**config.mk**
```make
export PLATFORM = asap7
export DESIGN_NAME = usb_kbd_events
export DESIGN_NICKNAME = d
export VERILOG_FILES = /design/src/rtl/usb_kbd_events.sv
export SDC_FILE = /design/constraint.sdc
export NUM_CORES = 1
export LEC_CHECK = 0
export ABC_AREA = 1
export ABC_CLOCK_PERIOD_IN_PS = 1210
export BUFFER_PORTS_ARGS = -buffer_cell BUFx3_ASAP7_75t_R
export CAP_MARGIN = 20
export CORE_AREA = 1.5 1.5 24.4 24.6
export CORNER = BC
export DETAILED_ROUTE_END_ITERATION = 10
export DIE_AREA = 0 0 25.9 26.1
export PLACE_DENSITY = 0.85
export SLEW_MARGIN = 10
export SYNTH_ARGS = -nofsm -noshare
export SYNTH_HDL_FRONTEND = slang
export SYNTH_SLANG_ARGS = --single-unit
```
**constraint.sdc**
```tcl
# times in ps, capacitances in fF
create_clock -name clk -period 1210 [get_ports clk]
set_input_delay 181.5 -clock clk [delete_from_list [all_inputs] [get_ports clk]]
set_output_delay 181.5 -clock clk [all_outputs]
set_load 1 [all_outputs]
```
**src/rtl/usb_kbd_events.sv**
```systemverilog
// Turns successive boot-protocol HID keyboard reports into make/break events queued in a FIFO.
// Define USB_KBD_TYPEMATIC_EN to add auto-repeat of the most recently pressed key.
module usb_kbd_events #(
    parameter int unsigned FIFO_DEPTH   = 16,
    parameter int unsigned REPEAT_DELAY = 12_500_000,
    parameter int unsigned REPEAT_RATE  = 2_500_000
) (
    input  logic                        clk,
    input  logic                        reset_n_i,
    input  logic [63:0]                 usb_report_i,
    input  logic                        usb_report_valid_i,
    output logic [9:0]                  event_o,
    output logic                        event_valid_o,
    input  logic                        event_ready_i,
    output logic [$clog2(FIFO_DEPTH):0] count_o,
    output logic [7:0]                  modifiers_o,
    output logic                        overflow_o,
    input  logic                        clear_i
);
    localparam int          AW      = $clog2(FIFO_DEPTH);
    localparam logic [AW:0] DEPTH_C = (AW + 1)'(FIFO_DEPTH);

    typedef enum logic [2:0] {S_IDLE, S_MOD, S_REL, S_PRS, S_COMMIT} state_t;

    // Stored report layout: [55:8] key slots 0..5, [7:0] modifiers; the reserved byte is dropped.
    logic [55:0] rpt_in;
    logic        rollover;
    logic        unused_reserved;

    assign rpt_in          = {usb_report_i[63:16], usb_report_i[7:0]};
    assign rollover        = (usb_report_i[63:16] == {6{8'h01}});
    assign unused_reserved = ^usb_report_i[15:8];

    state_t      state_q, state_d;
    logic [2:0]  idx_q, idx_d;
    logic [55:0] old_q, old_d;
    logic [55:0] new_q, new_d;
    logic [55:0] pend_q, pend_d;
    logic        pend_vld_q, pend_vld_d;

    logic [AW-1:0] wr_ptr_q, wr_ptr_d;
    logic [AW-1:0] rd_ptr_q, rd_ptr_d;
    logic [AW:0]   cnt_q, cnt_d;
    logic          ovf_q, ovf_d;
    logic [9:0]    mem_q [FIFO_DEPTH];
    logic [9:0]    head;

    logic       push;
    logic [9:0] push_data;
    logic       pop;
    logic       full;
    logic       wr_en;

`ifdef USB_KBD_TYPEMATIC_EN
    logic [7:0]  rpt_key_q, rpt_key_d;
    logic        rpt_vld_q, rpt_vld_d;
    logic [31:0] rpt_tmr_q, rpt_tmr_d;
    logic        rpt_in_new;
`endif

    // Slots 6 and 7 are padding so a 3-bit index never leaves the array.
    logic [7:0] old_keys [8];
    logic [7:0] new_keys [8];

    genvar gi;
    generate
        for (gi = 0; gi < 8; gi++) begin : g_keys
            if (gi < 6) begin : g_slot
                assign old_keys[gi] = old_q[8 + 8*gi +: 8];
                assign new_keys[gi] = new_q[8 + 8*gi +: 8];
            end else begin : g_pad
                assign old_keys[gi] = 8'h00;
                assign new_keys[gi] = 8'h00;
            end
        end
    endgenerate

    logic [7:0] cur_old;
    logic [7:0] cur_new;
    logic       old_in_new;
    logic       new_in_old;

    assign cur_old = old_keys[idx_q];
    assign cur_new = new_keys[idx_q];

    always_comb begin
        old_in_new = 1'b0;
        new_in_old = 1'b0;
        for (int j = 0; j < 6; j++) begin
            if (new_keys[j] == cur_old) old_in_new = 1'b1;
            if (old_keys[j] == cur_new) new_in_old = 1'b1;
        end
    end

`ifdef USB_KBD_TYPEMATIC_EN
    always_comb begin
        rpt_in_new = 1'b0;
        for (int j = 0; j < 6; j++) begin
            if (new_keys[j] == rpt_key_q) rpt_in_new = 1'b1;
        end
    end
`endif

    // Scan sequencer: fixed 21-cycle walk over modifiers, released keys, pressed keys, commit.
    always_comb begin
        state_d    = state_q;
        idx_d      = idx_q;
        old_d      = old_q;
        new_d      = new_q;
        pend_d     = pend_q;
        pend_vld_d = pend_vld_q;
        push       = 1'b0;
        push_data  = 10'h000;
`ifdef USB_KBD_TYPEMATIC_EN
        rpt_key_d  = rpt_key_q;
        rpt_vld_d  = rpt_vld_q;
        rpt_tmr_d  = rpt_tmr_q;
        if (rpt_vld_q && (rpt_tmr_q > 32'd1)) begin
            rpt_tmr_d = rpt_tmr_q - 32'd1;
        end
`endif

        if ((state_q != S_IDLE) && usb_report_valid_i && !rollover) begin
            pend_d     = rpt_in;
            pend_vld_d = 1'b1;
        end

        case (state_q)
            S_IDLE: begin
                if (usb_report_valid_i && !rollover) begin
                    new_d   = rpt_in;
                    idx_d   = 3'd0;
                    state_d = S_MOD;
                end
`ifdef USB_KBD_TYPEMATIC_EN
                // An expired timer waits here so repeats never collide with scan pushes.
                if (rpt_vld_q && (rpt_tmr_q <= 32'd1)) begin
                    push      = 1'b1;
                    push_data = {2'b11, rpt_key_q};
                    rpt_tmr_d = REPEAT_RATE;
                end
`endif
            end
            S_MOD: begin
                if (old_q[idx_q] != new_q[idx_q]) begin
                    push      = 1'b1;
                    push_data = {1'b0, new_q[idx_q], 5'b11100, idx_q};
                end
                if (idx_q == 3'd7) begin
                    idx_d   = 3'd0;
                    state_d = S_REL;
                end else begin
                    idx_d = idx_q + 3'd1;
                end
            end
            S_REL: begin
                if ((cur_old != 8'h00) && !old_in_new) begin
                    push      = 1'b1;
                    push_data = {2'b00, cur_old};
                end
                if (idx_q == 3'd5) begin
                    idx_d   = 3'd0;
                    state_d = S_PRS;
                end else begin
                    idx_d = idx_q + 3'd1;
                end
            end
            S_PRS: begin
                if ((cur_new != 8'h00) && !new_in_old) begin
                    push      = 1'b1;
                    push_data = {2'b01, cur_new};
`ifdef USB_KBD_TYPEMATIC_EN
                    rpt_key_d = cur_new;
                    rpt_vld_d = 1'b1;
                    rpt_tmr_d = REPEAT_DELAY;
`endif
                end
                if (idx_q == 3'd5) begin
                    idx_d   = 3'd0;
                    state_d = S_COMMIT;
                end else begin
                    idx_d = idx_q + 3'd1;
                end
            end
            S_COMMIT: begin
                old_d = new_q;
                idx_d = 3'd0;
                // A strobe landing on this very cycle is newer than anything pending.
                if (usb_report_valid_i && !rollover) begin
                    new_d      = rpt_in;
                    pend_vld_d = 1'b0;
                    state_d    = S_MOD;
                end else if (pend_vld_q) begin
                    new_d      = pend_q;
                    pend_vld_d = 1'b0;
                    state_d    = S_MOD;
                end else begin
                    state_d = S_IDLE;
                end
`ifdef USB_KBD_TYPEMATIC_EN
                if (rpt_vld_q && !rpt_in_new) begin
                    rpt_vld_d = 1'b0;
                end
`endif
            end
            default: begin
                state_d = S_IDLE;
                idx_d   = 3'd0;
            end
        endcase
    end

    // A pop frees the slot in the same cycle, so a full FIFO still accepts a push.
    always_comb begin
        pop      = (cnt_q != '0) && event_ready_i;
        full     = (cnt_q == DEPTH_C);
        wr_en    = push && (!full || pop);
        wr_ptr_d = wr_en ? wr_ptr_q + 1'b1 : wr_ptr_q;
        rd_ptr_d = pop ? rd_ptr_q + 1'b1 : rd_ptr_q;
        case ({wr_en, pop})
            2'b10:   cnt_d = cnt_q + 1'b1;
            2'b01:   cnt_d = cnt_q - 1'b1;
            default: cnt_d = cnt_q;
        endcase
        ovf_d = ovf_q;
        if (clear_i) ovf_d = 1'b0;
        if (push && !wr_en) ovf_d = 1'b1;
    end

    always_ff @(posedge clk or negedge reset_n_i) begin
        if (!reset_n_i) begin
            state_q    <= S_IDLE;
            idx_q      <= 3'd0;
            old_q      <= '0;
            new_q      <= '0;
            pend_q     <= '0;
            pend_vld_q <= 1'b0;
            wr_ptr_q   <= '0;
            rd_ptr_q   <= '0;
            cnt_q      <= '0;
            ovf_q      <= 1'b0;
`ifdef USB_KBD_TYPEMATIC_EN
            rpt_key_q  <= 8'h00;
            rpt_vld_q  <= 1'b0;
            rpt_tmr_q  <= 32'd0;
`endif
        end else begin
            state_q    <= state_d;
            idx_q      <= idx_d;
            old_q      <= old_d;
            new_q      <= new_d;
            pend_q     <= pend_d;
            pend_vld_q <= pend_vld_d;
            wr_ptr_q   <= wr_ptr_d;
            rd_ptr_q   <= rd_ptr_d;
            cnt_q      <= cnt_d;
            ovf_q      <= ovf_d;
`ifdef USB_KBD_TYPEMATIC_EN
            rpt_key_q  <= rpt_key_d;
            rpt_vld_q  <= rpt_vld_d;
            rpt_tmr_q  <= rpt_tmr_d;
`endif
        end
    end

    always_ff @(posedge clk) begin
        if (wr_en) begin
            mem_q[wr_ptr_q] <= push_data;
        end
    end

    assign head          = mem_q[rd_ptr_q];
    assign event_valid_o = (cnt_q != '0);
    assign count_o       = cnt_q;
    assign modifiers_o   = old_q[7:0];
    assign overflow_o    = ovf_q;

`ifdef USB_KBD_TYPEMATIC_EN
    assign event_o = event_valid_o ? head : 10'h000;
`else
    logic unused_head_rpt;
    logic unused_params;

    assign event_o         = event_valid_o ? {1'b0, head[8:0]} : 10'h000;
    assign unused_head_rpt = head[9];
    assign unused_params   = ^{REPEAT_DELAY, REPEAT_RATE};
`endif

endmodule

```
==> impl_metrics.tcl, run 1 <==
set metrics [dict create \
    postSynthCellCount 2661 \
    min_from "overflow_o" \
    clockBufferDepth 3 \
    r2r_slack_ps 496 \
    placed_cells 2943 \
    rsz0062_at_grt "false" \
    p_per_area_nw_per_um2 9920 \
    crit_path_end_kind "flip-flop" \
    grt_use_total_pct 11.8 \
    vias_per_cell 7.54 \
    yosys_warnings 1 \
    r2r-end "mem_q[6][0]" \
    rows 85 \
    root_buffer "BUFx8" \
    routed-wl-m4_um 619 \
    wl_mm 6.72 \
    cts_resized 0 \
    grt_pass1_wl_mm 10.6 \
    grt_overflow 0 \
    fin_worst_skew_ps 8.15 \
    fin_util_pct 67.2 \
    cts_hold_buf 0 \
    num_vias 22444 \
    num_antenna_cells 0 \
    drtPass1Iterations 4 \
    wl_per_cell_um 2.26 \
    area_growth_pct 4.54 \
    multi_input_area_sq_um 193 \
    path_class "flip-flop to flip-flop" \
    die_w_um 25.9 \
    final_common_cell "NAND2x1" \
    clock_latency_ps 70 \
    cp_num_buf_inv 3 \
    p_leak_uw 0.194 \
    die_area_sq_um 676 \
    fmax_mhz 1400 \
    cp_common_cell "NAND2x1" \
    cp_cell_sequence "BUFx3, NOR2x1, INVx1, AOI21x1, OAI21x1, NAND2x1, XOR2x2, NOR2x1, NAND2x1, NOR2x1, NOR2x1, NAND2x1, OAI21x1, OAI21x1, NOR3x2, BUFx3, NAND2x1, NAND2x1, NAND2x1" \
    min_period_ps 714 \
    syn_avg_cell_area_sq_um 0.127 \
    placed_area_sq_um 345 \
    cp_max_fo 59 \
    crit_required_ps 1265 \
    slew_headroom_pct 19.8 \
    final_cells 2976 \
    crit_family "simple AND/OR/NAND/NOR gates" \
    start_util_pct 64.2 \
    cp-start-kind "flip-flop" \
    dp_hpwl_mm 4.80 \
    m3_length_mm 3.61 \
    max_stage_delay_ps 85 \
    whs_endpoint "overflow_o" \
    antenna_left 0 \
    worstPathArrival_ps 768 \
    routabilityCongestion 0.605 \
    grt_max_degree 100 \
    status "finished clean" \
    pin_count 94 \
    fin_crit_sh_pct 59.0 \
    vdd.ir_drop.worst_mv 4.04 \
    tns_ps 0 \
    cts_setup_buffers 0 \
    regArea_sq_um 114 \
    worstHoldPathCells 1 \
    yosysUniqueCellTypes 45 \
    path_clk_slew_ps 16 \
    layout_common_cells "NAND2x1, INVx1, AO21x1, NOR2x1, NAND3x1" \
    drive_gt1_share_pct 14.3 \
    synth_area_leader_cell "DFFASRHQNx1" \
    r2r_start "idx_q[0]" \
    drc 0 \
    final_nets 2865 \
    drt_first_iter_violations 522 \
    dieHeight_um 26.1 \
    synthArstFlopShare_pct 56.8 \
    fin_hold_ws_ps 39.6 \
    core_area_sq_um 524 \
    first_global_vias 20466 \
    stdcell_area_sq_um 352 \
    hp-class "flip-flop to flip-flop" \
    max_slew.worst_pin.slew_ps 257 \
    fillers 2626 \
    synth_ff_type "DFFASRHQNx1" \
    cts_num_sinks 333 \
    h-tree-depth 1 \
    port_buffers 84 \
    synthDominantCellAreaShare_pct 21.3 \
    cts_buffers 19 \
    wl_m2_mm 2.31 \
    finalMaxSlewViolations 0 \
    synth-seq-cells 333 \
    setup_viol 0 \
    cts_tree "built" \
    syn_area_sq_um 337 \
    cp_slowest_cell "DFFASRHQNx1" \
    yosysSeqAreaShare_pct 33.7 \
    cap_viol_max_count 0 \
    topRoutingLayerUsed "M5" \
    hold_viol_final 0 \
    reg2reg_depth 19 \
    synth_area_leaders "DFFASRHQNx1, NAND2x1, DFFHQNx1, NAND3x1, AO21x1" \
]
==> worst reg2reg max path, stage delays in order, from the launching register on <==
cell	delay, ps
DFFASRHQNx1	85
BUFx3	60
NOR2x1	96
INVx1	15
AOI21x1	9
OAI21x1	28
NAND2x1	34
XOR2x2	30
NOR2x1	10
NAND2x1	9
NOR2x1	9
NOR2x1	9
NAND2x1	15
OAI21x1	15
OAI21x1	56
NOR3x2	65
BUFx3	76
NAND2x1	58
NAND2x1	14
NAND2x1	11
==> through the flow <==
step | power, uW | worst slack (ps)
2_1_floorplan | 2970 | 780
4_1_cts | 3470 | 519
6_report | 3490 | 496
5_1_grt | 3590 | 474
3_3_place_gp | 3120 | 523
3_5_place_dp | 3160 | 519
==> cell usage after synthesis (3+ instances only) <==
| cell type | n |
|---|---|
| AND2x2 | 21 |
| AND3x1 | 62 |
| AND3x2 | 3 |
| AND4x1 | 3 |
| AO21x1 | 254 |
| AO221x1 | 33 |
| AOI21x1 | 100 |
| AOI221x1 | 7 |
| AOI22x1 | 5 |
| BUFx2 | 128 |
| BUFx3 | 27 |
| BUFx4 | 5 |
| BUFx4f | 4 |
| BUFx6f | 14 |
| DFFASRHQNx1 | 189 |
| DFFHQNx1 | 144 |
| INVx1 | 327 |
| INVx2 | 6 |
| INVx3 | 6 |
| NAND2x1 | 517 |
| NAND2x2 | 17 |
| NAND3x1 | 197 |
| NOR2x1 | 252 |
| NOR2x2 | 7 |
| NOR3x1 | 3 |
| NOR3x2 | 4 |
| OA211x2 | 16 |
| OA21x2 | 83 |
| OAI21x1 | 108 |
| OR2x2 | 10 |
| OR4x1 | 4 |
| OR5x1 | 4 |
| XOR2x2 | 84 |
==> routing by layer <==
layer  global-route usage [%]  vias up
M4                       1.62      118
M5                       2.15        0
M1                          -     8554
M2                       26.6    12435
M3                       26.5     1337
M6                          0        0
M7                          0        -
==> kinds of logic (layout without fill, tap and decap cells) <==
kind of cell	count (synthesis)	after routing	share of synthesized area [%]
compound gates	610	610	19.1
xor+xnor	86	86	4.10
fa+ha+maj	2	2	0.121
buf+inv	521	478	9.02
flops	333	333	33.7
other cells	2	190	0.0260
simple gates	1107	1107	33.9
==> state kept, by name, summed over array words and instances, names as in the netlist <==
name	cells
pend_vld_q	1
new_q	56
rd_ptr_q	4
wr_ptr_q	4
mem_q	144
pend_q	56
count_o	5
overflow_o	1
old_q	56
state_q	3
idx_q	3
==> area by class of cell <==
class,count,share of cell area [%]
Clock buffer,23,1.87
Clock inverter,10,0.240
Inverter,340,4.31
Multi-Input combinational cell,1805,54.8
Sequential cell,333,32.3
Tap cell,170,1.41
Tie cell,190,2.36
Timing Repair Buffer,105,2.73
==> where the power goes <==
part / total (uW) / internal [uW] / switching [uW]
Combinational: 2280 / 867 / 1410
Clock: 313 / 158 / 155
Sequential: 902 / 737 / 165
==> how the worst max path moves through the flow <==
stage | from | end | slack, ps | cells after the start
after CTS | idx_q[1] | mem_q[6][0] | 519 | 19
after global routing | idx_q[0] | mem_q[6][1] | 474 | 18
after global placement | idx_q[1] | mem_q[6][8] | 523 | 19
final | idx_q[0] | mem_q[6][0] | 496 | 19
after floorplan | idx_q[0] | count_o[3] | 780 | 24
after detailed placement | idx_q[1] | mem_q[6][2] | 519 | 19
Power figures use the tool's default switching activity.
==> run 2: changes to the inputs <==
--- a/config.mk
+++ b/config.mk
@@ -6,14 +6,14 @@
 export NUM_CORES = 1
 export LEC_CHECK = 0
 export ABC_AREA = 1
-export ABC_CLOCK_PERIOD_IN_PS = 1210
+export ABC_CLOCK_PERIOD_IN_PS = 601
 export BUFFER_PORTS_ARGS = -buffer_cell BUFx3_ASAP7_75t_R
 export CAP_MARGIN = 20
-export CORE_AREA = 1.5 1.5 24.4 24.6
+export CORE_AREA = 1.5 1.5 26 26.2
 export CORNER = BC
 export DETAILED_ROUTE_END_ITERATION = 10
-export DIE_AREA = 0 0 25.9 26.1
-export PLACE_DENSITY = 0.85
+export DIE_AREA = 0 0 27.5 27.7
+export PLACE_DENSITY = 0.79
 export SLEW_MARGIN = 10
 export SYNTH_ARGS = -nofsm -noshare
 export SYNTH_HDL_FRONTEND = slang
==> constraint.sdc (replaced) <==
# times in ps, capacitances in fF
create_clock -name clk -period 601 [get_ports clk]
set_input_delay 90.15 -clock clk [delete_from_list [all_inputs] [get_ports clk]]
set_output_delay 90.15 -clock clk [all_outputs]
set_load 1 [all_outputs]
==> run 2 against run 1 <==
Largest cell class unchanged. Power rose by 100%. Utilization fell by 7.9 points. Highest routed layer unchanged. Flip-flop and latch count did not move. Count of clock-buffer cells in the layout rose by 3. Largest power group unchanged.
==> impl_metrics.tcl, run 2 (synthesis results as in run 1) <==
set metrics [dict create \
    status "finished clean" \
    cts_tree "built" \
    r2r_start "idx_q[0]" \
    cts_resized 0 \
    routabilityCongestion 0.590 \
    path_class "flip-flop to flip-flop" \
    max_slew.worst_pin.slew_ps 210 \
    cp_num_buf_inv 5 \
    final_nets 2890 \
    cap_viol_max_count 0 \
    crit_required_ps 659 \
    cts_hold_buf 0 \
    finalMaxSlewViolations 0 \
    rows 91 \
    reg2reg_depth 20 \
    tns_ps 0 \
    cp_max_fo 53 \
    pre_cts_ws_ps 29.7 \
    cp_cell_sequence "BUFx6f, BUFx3, NOR2x1, INVx1, AOI21x1, OAI21x1, NAND2x1, XOR2x2, NAND2x1, NOR2x1, NAND2x1, NAND3x1, OAI21x1, OAI21x1, BUFx6f, NOR3x2, BUFx3, NAND2x2, NAND2x1, NAND2x1" \
    grt_use_total_pct 10.5 \
    die_w_um 27.5 \
    wl_mm 6.80 \
    pin_count 94 \
    drtPass1Iterations 4 \
    cp_slowest_cell "DFFASRHQNx1" \
    clock_latency_ps 72 \
    fin_crit_sh_pct 94.4 \
    r2r_slack_ps 34 \
    drt_first_iter_violations 636 \
    grt_overflow 0 \
    dp_hpwl_mm 5.01 \
    largest_reg_flops 144 \
    num_vias 22395 \
    worstPathArrival_ps 625 \
    min_from "clear_i" \
    layout_common_cells "NAND2x1, INVx1, AO21x1, NOR2x1, NAND3x1" \
    crit_family "simple AND/OR/NAND/NOR gates" \
    rsz0062_at_grt "false" \
    p_seq_share_pct 25.8 \
    hold_viol_final 0 \
    p_leak_uw 0.198 \
    hp-class "input port to flip-flop" \
    stdcell_area_sq_um 356 \
    grt_pass1_wl_mm 10.6 \
    whs_endpoint "overflow_o" \
    r2r-end "mem_q[11][2]" \
    worstHoldPathCells 2 \
    area_growth_pct 5.81 \
    p_sw_share_pct 49.4 \
    setup_ws_ps 33.7 \
    path_clk_slew_ps 15 \
    setup_viol 0 \
    p_comb_share_pct 64.7 \
    min_period_ps 567 \
    crit_path_end_kind "flip-flop" \
    fin_hold_ws_ps 22.3 \
    die_area_sq_um 762 \
    antenna_left 0 \
    cts_buffers 20 \
    max_stage_delay_ps 53 \
    fin_worst_skew_ps 9.67 \
    clockBufferDepth 3 \
    wl_per_cell_um 2.26 \
    port_buffers 84 \
    slew_headroom_pct 34.4 \
    p_switching_uw 3490 \
    cp-start-kind "flip-flop" \
    vdd.ir_drop.worst_mv 7.62 \
    drc 0 \
    p_per_area_nw_per_um2 19900 \
    dieHeight_um 27.7 \
    start_util_pct 56.0 \
    fmax_mhz 1760 \
    regMostFlops "mem_q" \
    core_area_sq_um 601 \
    drive_gt1_share_pct 15.1 \
    cts_num_sinks 333 \
    grt_max_degree 114 \
    power.internal_uw 3590 \
    first_global_vias 20009 \
    num_antenna_cells 0 \
    placed_area_sq_um 347 \
    vias_per_cell 7.43 \
    clkPwrFrac_pct 9.6 \
    final_common_cell "NAND2x1" \
    root_buffer "BUFx8" \
    h-tree-depth 1 \
    cp_common_cell "NAND2x1" \
]
-- run 2: cell count changes in the layout (fill, tap and decap cells not counted), sizes merged --
| cell | previous run | this run |
|---|---|---|
| CKINVDC | 0 | 2 |
| BUF | 128 | 155 |
| INV | 350 | 348 |
-- run 2: repair_timing --
action | in CTS | in global routing
endpoints found under the hold margin | 0 | 0
setup buffers | 0 | 2
endpoints found under the setup margin | 0 | 57
-- run 2: how the worst max path moves through the flow --
stage / start / endpoint / slack, ps / cells after the start
after floorplan: idx_q[0] / count_o[3] / 171 / 24
after CTS: idx_q[0] / mem_q[11][1] / 29 / 19
after global routing: idx_q[0] / count_o[3] / 21 / 23
after detailed placement: idx_q[0] / mem_q[11][2] / 30 / 19
after global placement: idx_q[0] / mem_q[11][1] / 36 / 20
final: idx_q[0] / mem_q[11][2] / 34 / 20
-- run 2: routing by layer --
layer / routed length [um] / share of wire [%] / track usage (%) / up-vias
M1: - / - / - / 8608
M2: 2500 / 37 / 24.7 / 12412
M3: 3550 / 52 / 23.0 / 1286
M4: 627 / 9.2 / 1.64 / 89
M5: 129 / 1.9 / 1.47 / 0
M6: 0 / 0 / 0 / 0
M7: 0 / 0 / 0 / -
-- run 2: per-stage QoR --
stage / cells / util, % / total power (uW)
3_5_place_dp: 2976 / 57.8 / 6390
4_1_cts: 3012 / 59.2 / 7060
3_3_place_gp: 2975 / 57.7 / 6310
6_report: 3015 / 59.3 / 7080
5_1_grt: 3015 / 59.3 / 7300
2_1_floorplan: 2849 / - / 5980
-- run 2: layout make-up --
class                   count  area (sq um)
fillers                  3020           245
multi-input cells        1805           193
flip-flops and latches    333           114
inverters                 340          15.2
repair buffers            129          12.3
tie cells                 190          8.31
clock buffers              26          7.29
well taps                 182          5.31
clock inverters            10          1.36
-- run 2: worst register-to-register path, delay by kind of cell, from the launching register on --
kind	cells	stage delay, ps
compound gates	4	65
xor+xnor	1	34
buf+inv	5	186
flops	1	53
simple gates	10	217
-- run 2: power by group through the flow --
stage               logic, uW  clock network [uW]  registers, uW
global placement         4470                   0           1840
floorplan                4220                   0           1760
CTS                      4550                 681           1820
global route             4750                 705           1850
detailed placement       4540                   0           1850
finish                   4580                 677           1820
==> run 3: changes to the inputs <==
--- a/config.mk
+++ b/config.mk
@@ -9,11 +9,10 @@
 export ABC_CLOCK_PERIOD_IN_PS = 601
 export BUFFER_PORTS_ARGS = -buffer_cell BUFx3_ASAP7_75t_R
 export CAP_MARGIN = 20
-export CORE_AREA = 1.5 1.5 26 26.2
+export CORE_AREA = 1.5 1.5 35.2 35.4
 export CORNER = BC
 export DETAILED_ROUTE_END_ITERATION = 10
-export DIE_AREA = 0 0 27.5 27.7
-export PLACE_DENSITY = 0.79
+export DIE_AREA = 0 0 36.7 36.9
 export SLEW_MARGIN = 10
 export SYNTH_ARGS = -nofsm -noshare
 export SYNTH_HDL_FRONTEND = slang
==> run 3 against run 2 <==
Die area is 78% higher. Clock power up 5.5%. Largest cell class unchanged. Largest power group unchanged. Hold slack got worse by 0.48 ps. Non-clock buffer count rose by 8. Sequential share of layout area shrank 0.42 points. Combinational power about the same.
==> impl_metrics.tcl, run 3 (synthesis results as in run 1) <==
set metrics [dict create \
    grt_use_total_pct 6.35 \
    wl_m2_mm 3.27 \
    cts_tree "built" \
    worstPathArrival_ps 612 \
    tns_ps 0 \
    min_period_ps 552 \
    grt_max_degree 114 \
    area_growth_pct 7.24 \
    placed_area_sq_um 352 \
    final_common_cell "NAND2x1" \
    fin_util_pct 31.8 \
    num_vias 21800 \
    fin_hold_ws_ps 21.8 \
    root_buffer "BUFx8" \
    p_per_area_nw_per_um2 19700 \
    crit_path_end_kind "flip-flop" \
    die_w_um 36.7 \
    fin_worst_skew_ps 10.1 \
    slew_headroom_pct 38.7 \
    placed_cells 3114 \
    routed-wl-m4_um 425 \
    finalMaxSlewViolations 0 \
    max_slew.worst_pin.slew_ps 196 \
    wl_mm 7.28 \
    pin_count 94 \
    stdcell_area_sq_um 361 \
    regMostFlops "mem_q" \
    grt_overflow 0 \
    cp-start-kind "flip-flop" \
    cts_num_sinks 333 \
    rows 125 \
    drc 0 \
    status "finished clean" \
    dp_hpwl_mm 5.31 \
    hp-class "input port to flip-flop" \
    vdd.ir_drop.worst_mv 6.07 \
    final_cells 3151 \
    dieHeight_um 36.9 \
    drtPass1Iterations 4 \
    fillers 5322 \
    final_nets 2898 \
    m3_length_mm 3.50 \
    drive_gt1_share_pct 15.3 \
    hold_viol_final 0 \
    rsz0062_at_grt "false" \
    cp_max_fo 36 \
    crit_required_ps 661 \
    wl_per_cell_um 2.31 \
    fin_crit_sh_pct 91.9 \
    grt_pass1_wl_mm 11.1 \
    cap_viol_max_count 0 \
    path_class "flip-flop to flip-flop" \
    vias_per_cell 6.92 \
    layout_common_cells "NAND2x1, INVx1, AO21x1, NOR2x1, NAND3x1" \
    port_buffers 84 \
    h-tree-depth 1 \
    routabilityCongestion 0.554 \
    fmax_mhz 1810 \
    path_clk_slew_ps 14 \
    cts_resized 0 \
    start_util_pct 29.7 \
    drt_first_iter_violations 448 \
    die_area_sq_um 1350 \
    core_area_sq_um 1140 \
    p_leak_uw 0.199 \
    clockBufferDepth 3 \
    topRoutingLayerUsed "M5" \
    largest_reg_flops 144 \
    first_global_vias 19153 \
    cts_hold_buf 0 \
    setup_viol 0 \
    cts_buffers 20 \
    antenna_left 0 \
    clock_latency_ps 74 \
    num_antenna_cells 0 \
]
## run 3: final timing paths
check / slack [ps] / depth (start not counted) / to / startpoint
setup / recovery: 49 / 19 / mem_q[11][1] / idx_q[0]
hold / removal: 22 / 2 / overflow_o / clear_i
setup reg to reg: 49 / 19 / mem_q[11][1] / idx_q[0]
hold reg to reg: 40 / 1 / overflow_o / overflow_o
max in group asynchronous: 416 / 2 / old_q[24] / reset_n_i
min in group asynchronous: 31 / 1 / pend_q[3] / reset_n_i
## run 3: report_power, final
group | internal, uW | switching, uW | total (uW)
sequential | 1480 | 343 | 1830
combinational | 1750 | 2830 | 4580
clock | 391 | 323 | 714
total | 3630 | 3490 | 7120
## run 3: metal layers
metal / vias to the layer above / global-route usage, %
M7: - / 0
M1: 8620 / -
M6: 0 / 0
M4: 63 / 1.08
M3: 777 / 12.6
M5: 0 / 0.551
M2: 12340 / 16.5
## run 3: cell type report
cell class	instances	area [sq um]	area share (%)
tie	190	8.31	2.30
timing repair buffer	137	13.1	3.62
inverter	340	15.2	4.20
clock buffer	29	8.15	2.26
sequential	333	114	31.5
multi-input combinational	1805	193	53.4
clock inverter	4	0.714	0.198
tap	313	9.13	2.53
## run 3: repair_timing
action,4_1_cts,5_1_grt
endpoints found under the hold margin,0,0
endpoints found under the setup margin,0,8
setup buffers,0,3
## run 3: metrics by stage
step	setup slack, ps	power, uW
2_1_floorplan	171	5980
3_3_place_gp	30.3	6420
3_5_place_dp	29.2	6450
4_1_cts	26.5	7150
5_1_grt	21.5	7400
6_report	48.7	7120
## run 3: worst max-delay path: stages (launching register included)
cell and delay (ps):
DFFASRHQNx1 57, BUFx3 24, BUFx6f 20, AND2x2 33, NOR2x1 11, OAI21x1 19, NAND2x1 38, XOR2x2 32
NOR2x1 10, NAND2x1 8, NOR2x1 9, NOR2x1 9, NAND2x1 14, OAI21x1 15, OAI21x1 47, NOR3x2 45
BUFx3 44, NAND2x2 39, NAND2x1 13, NAND2x1 10
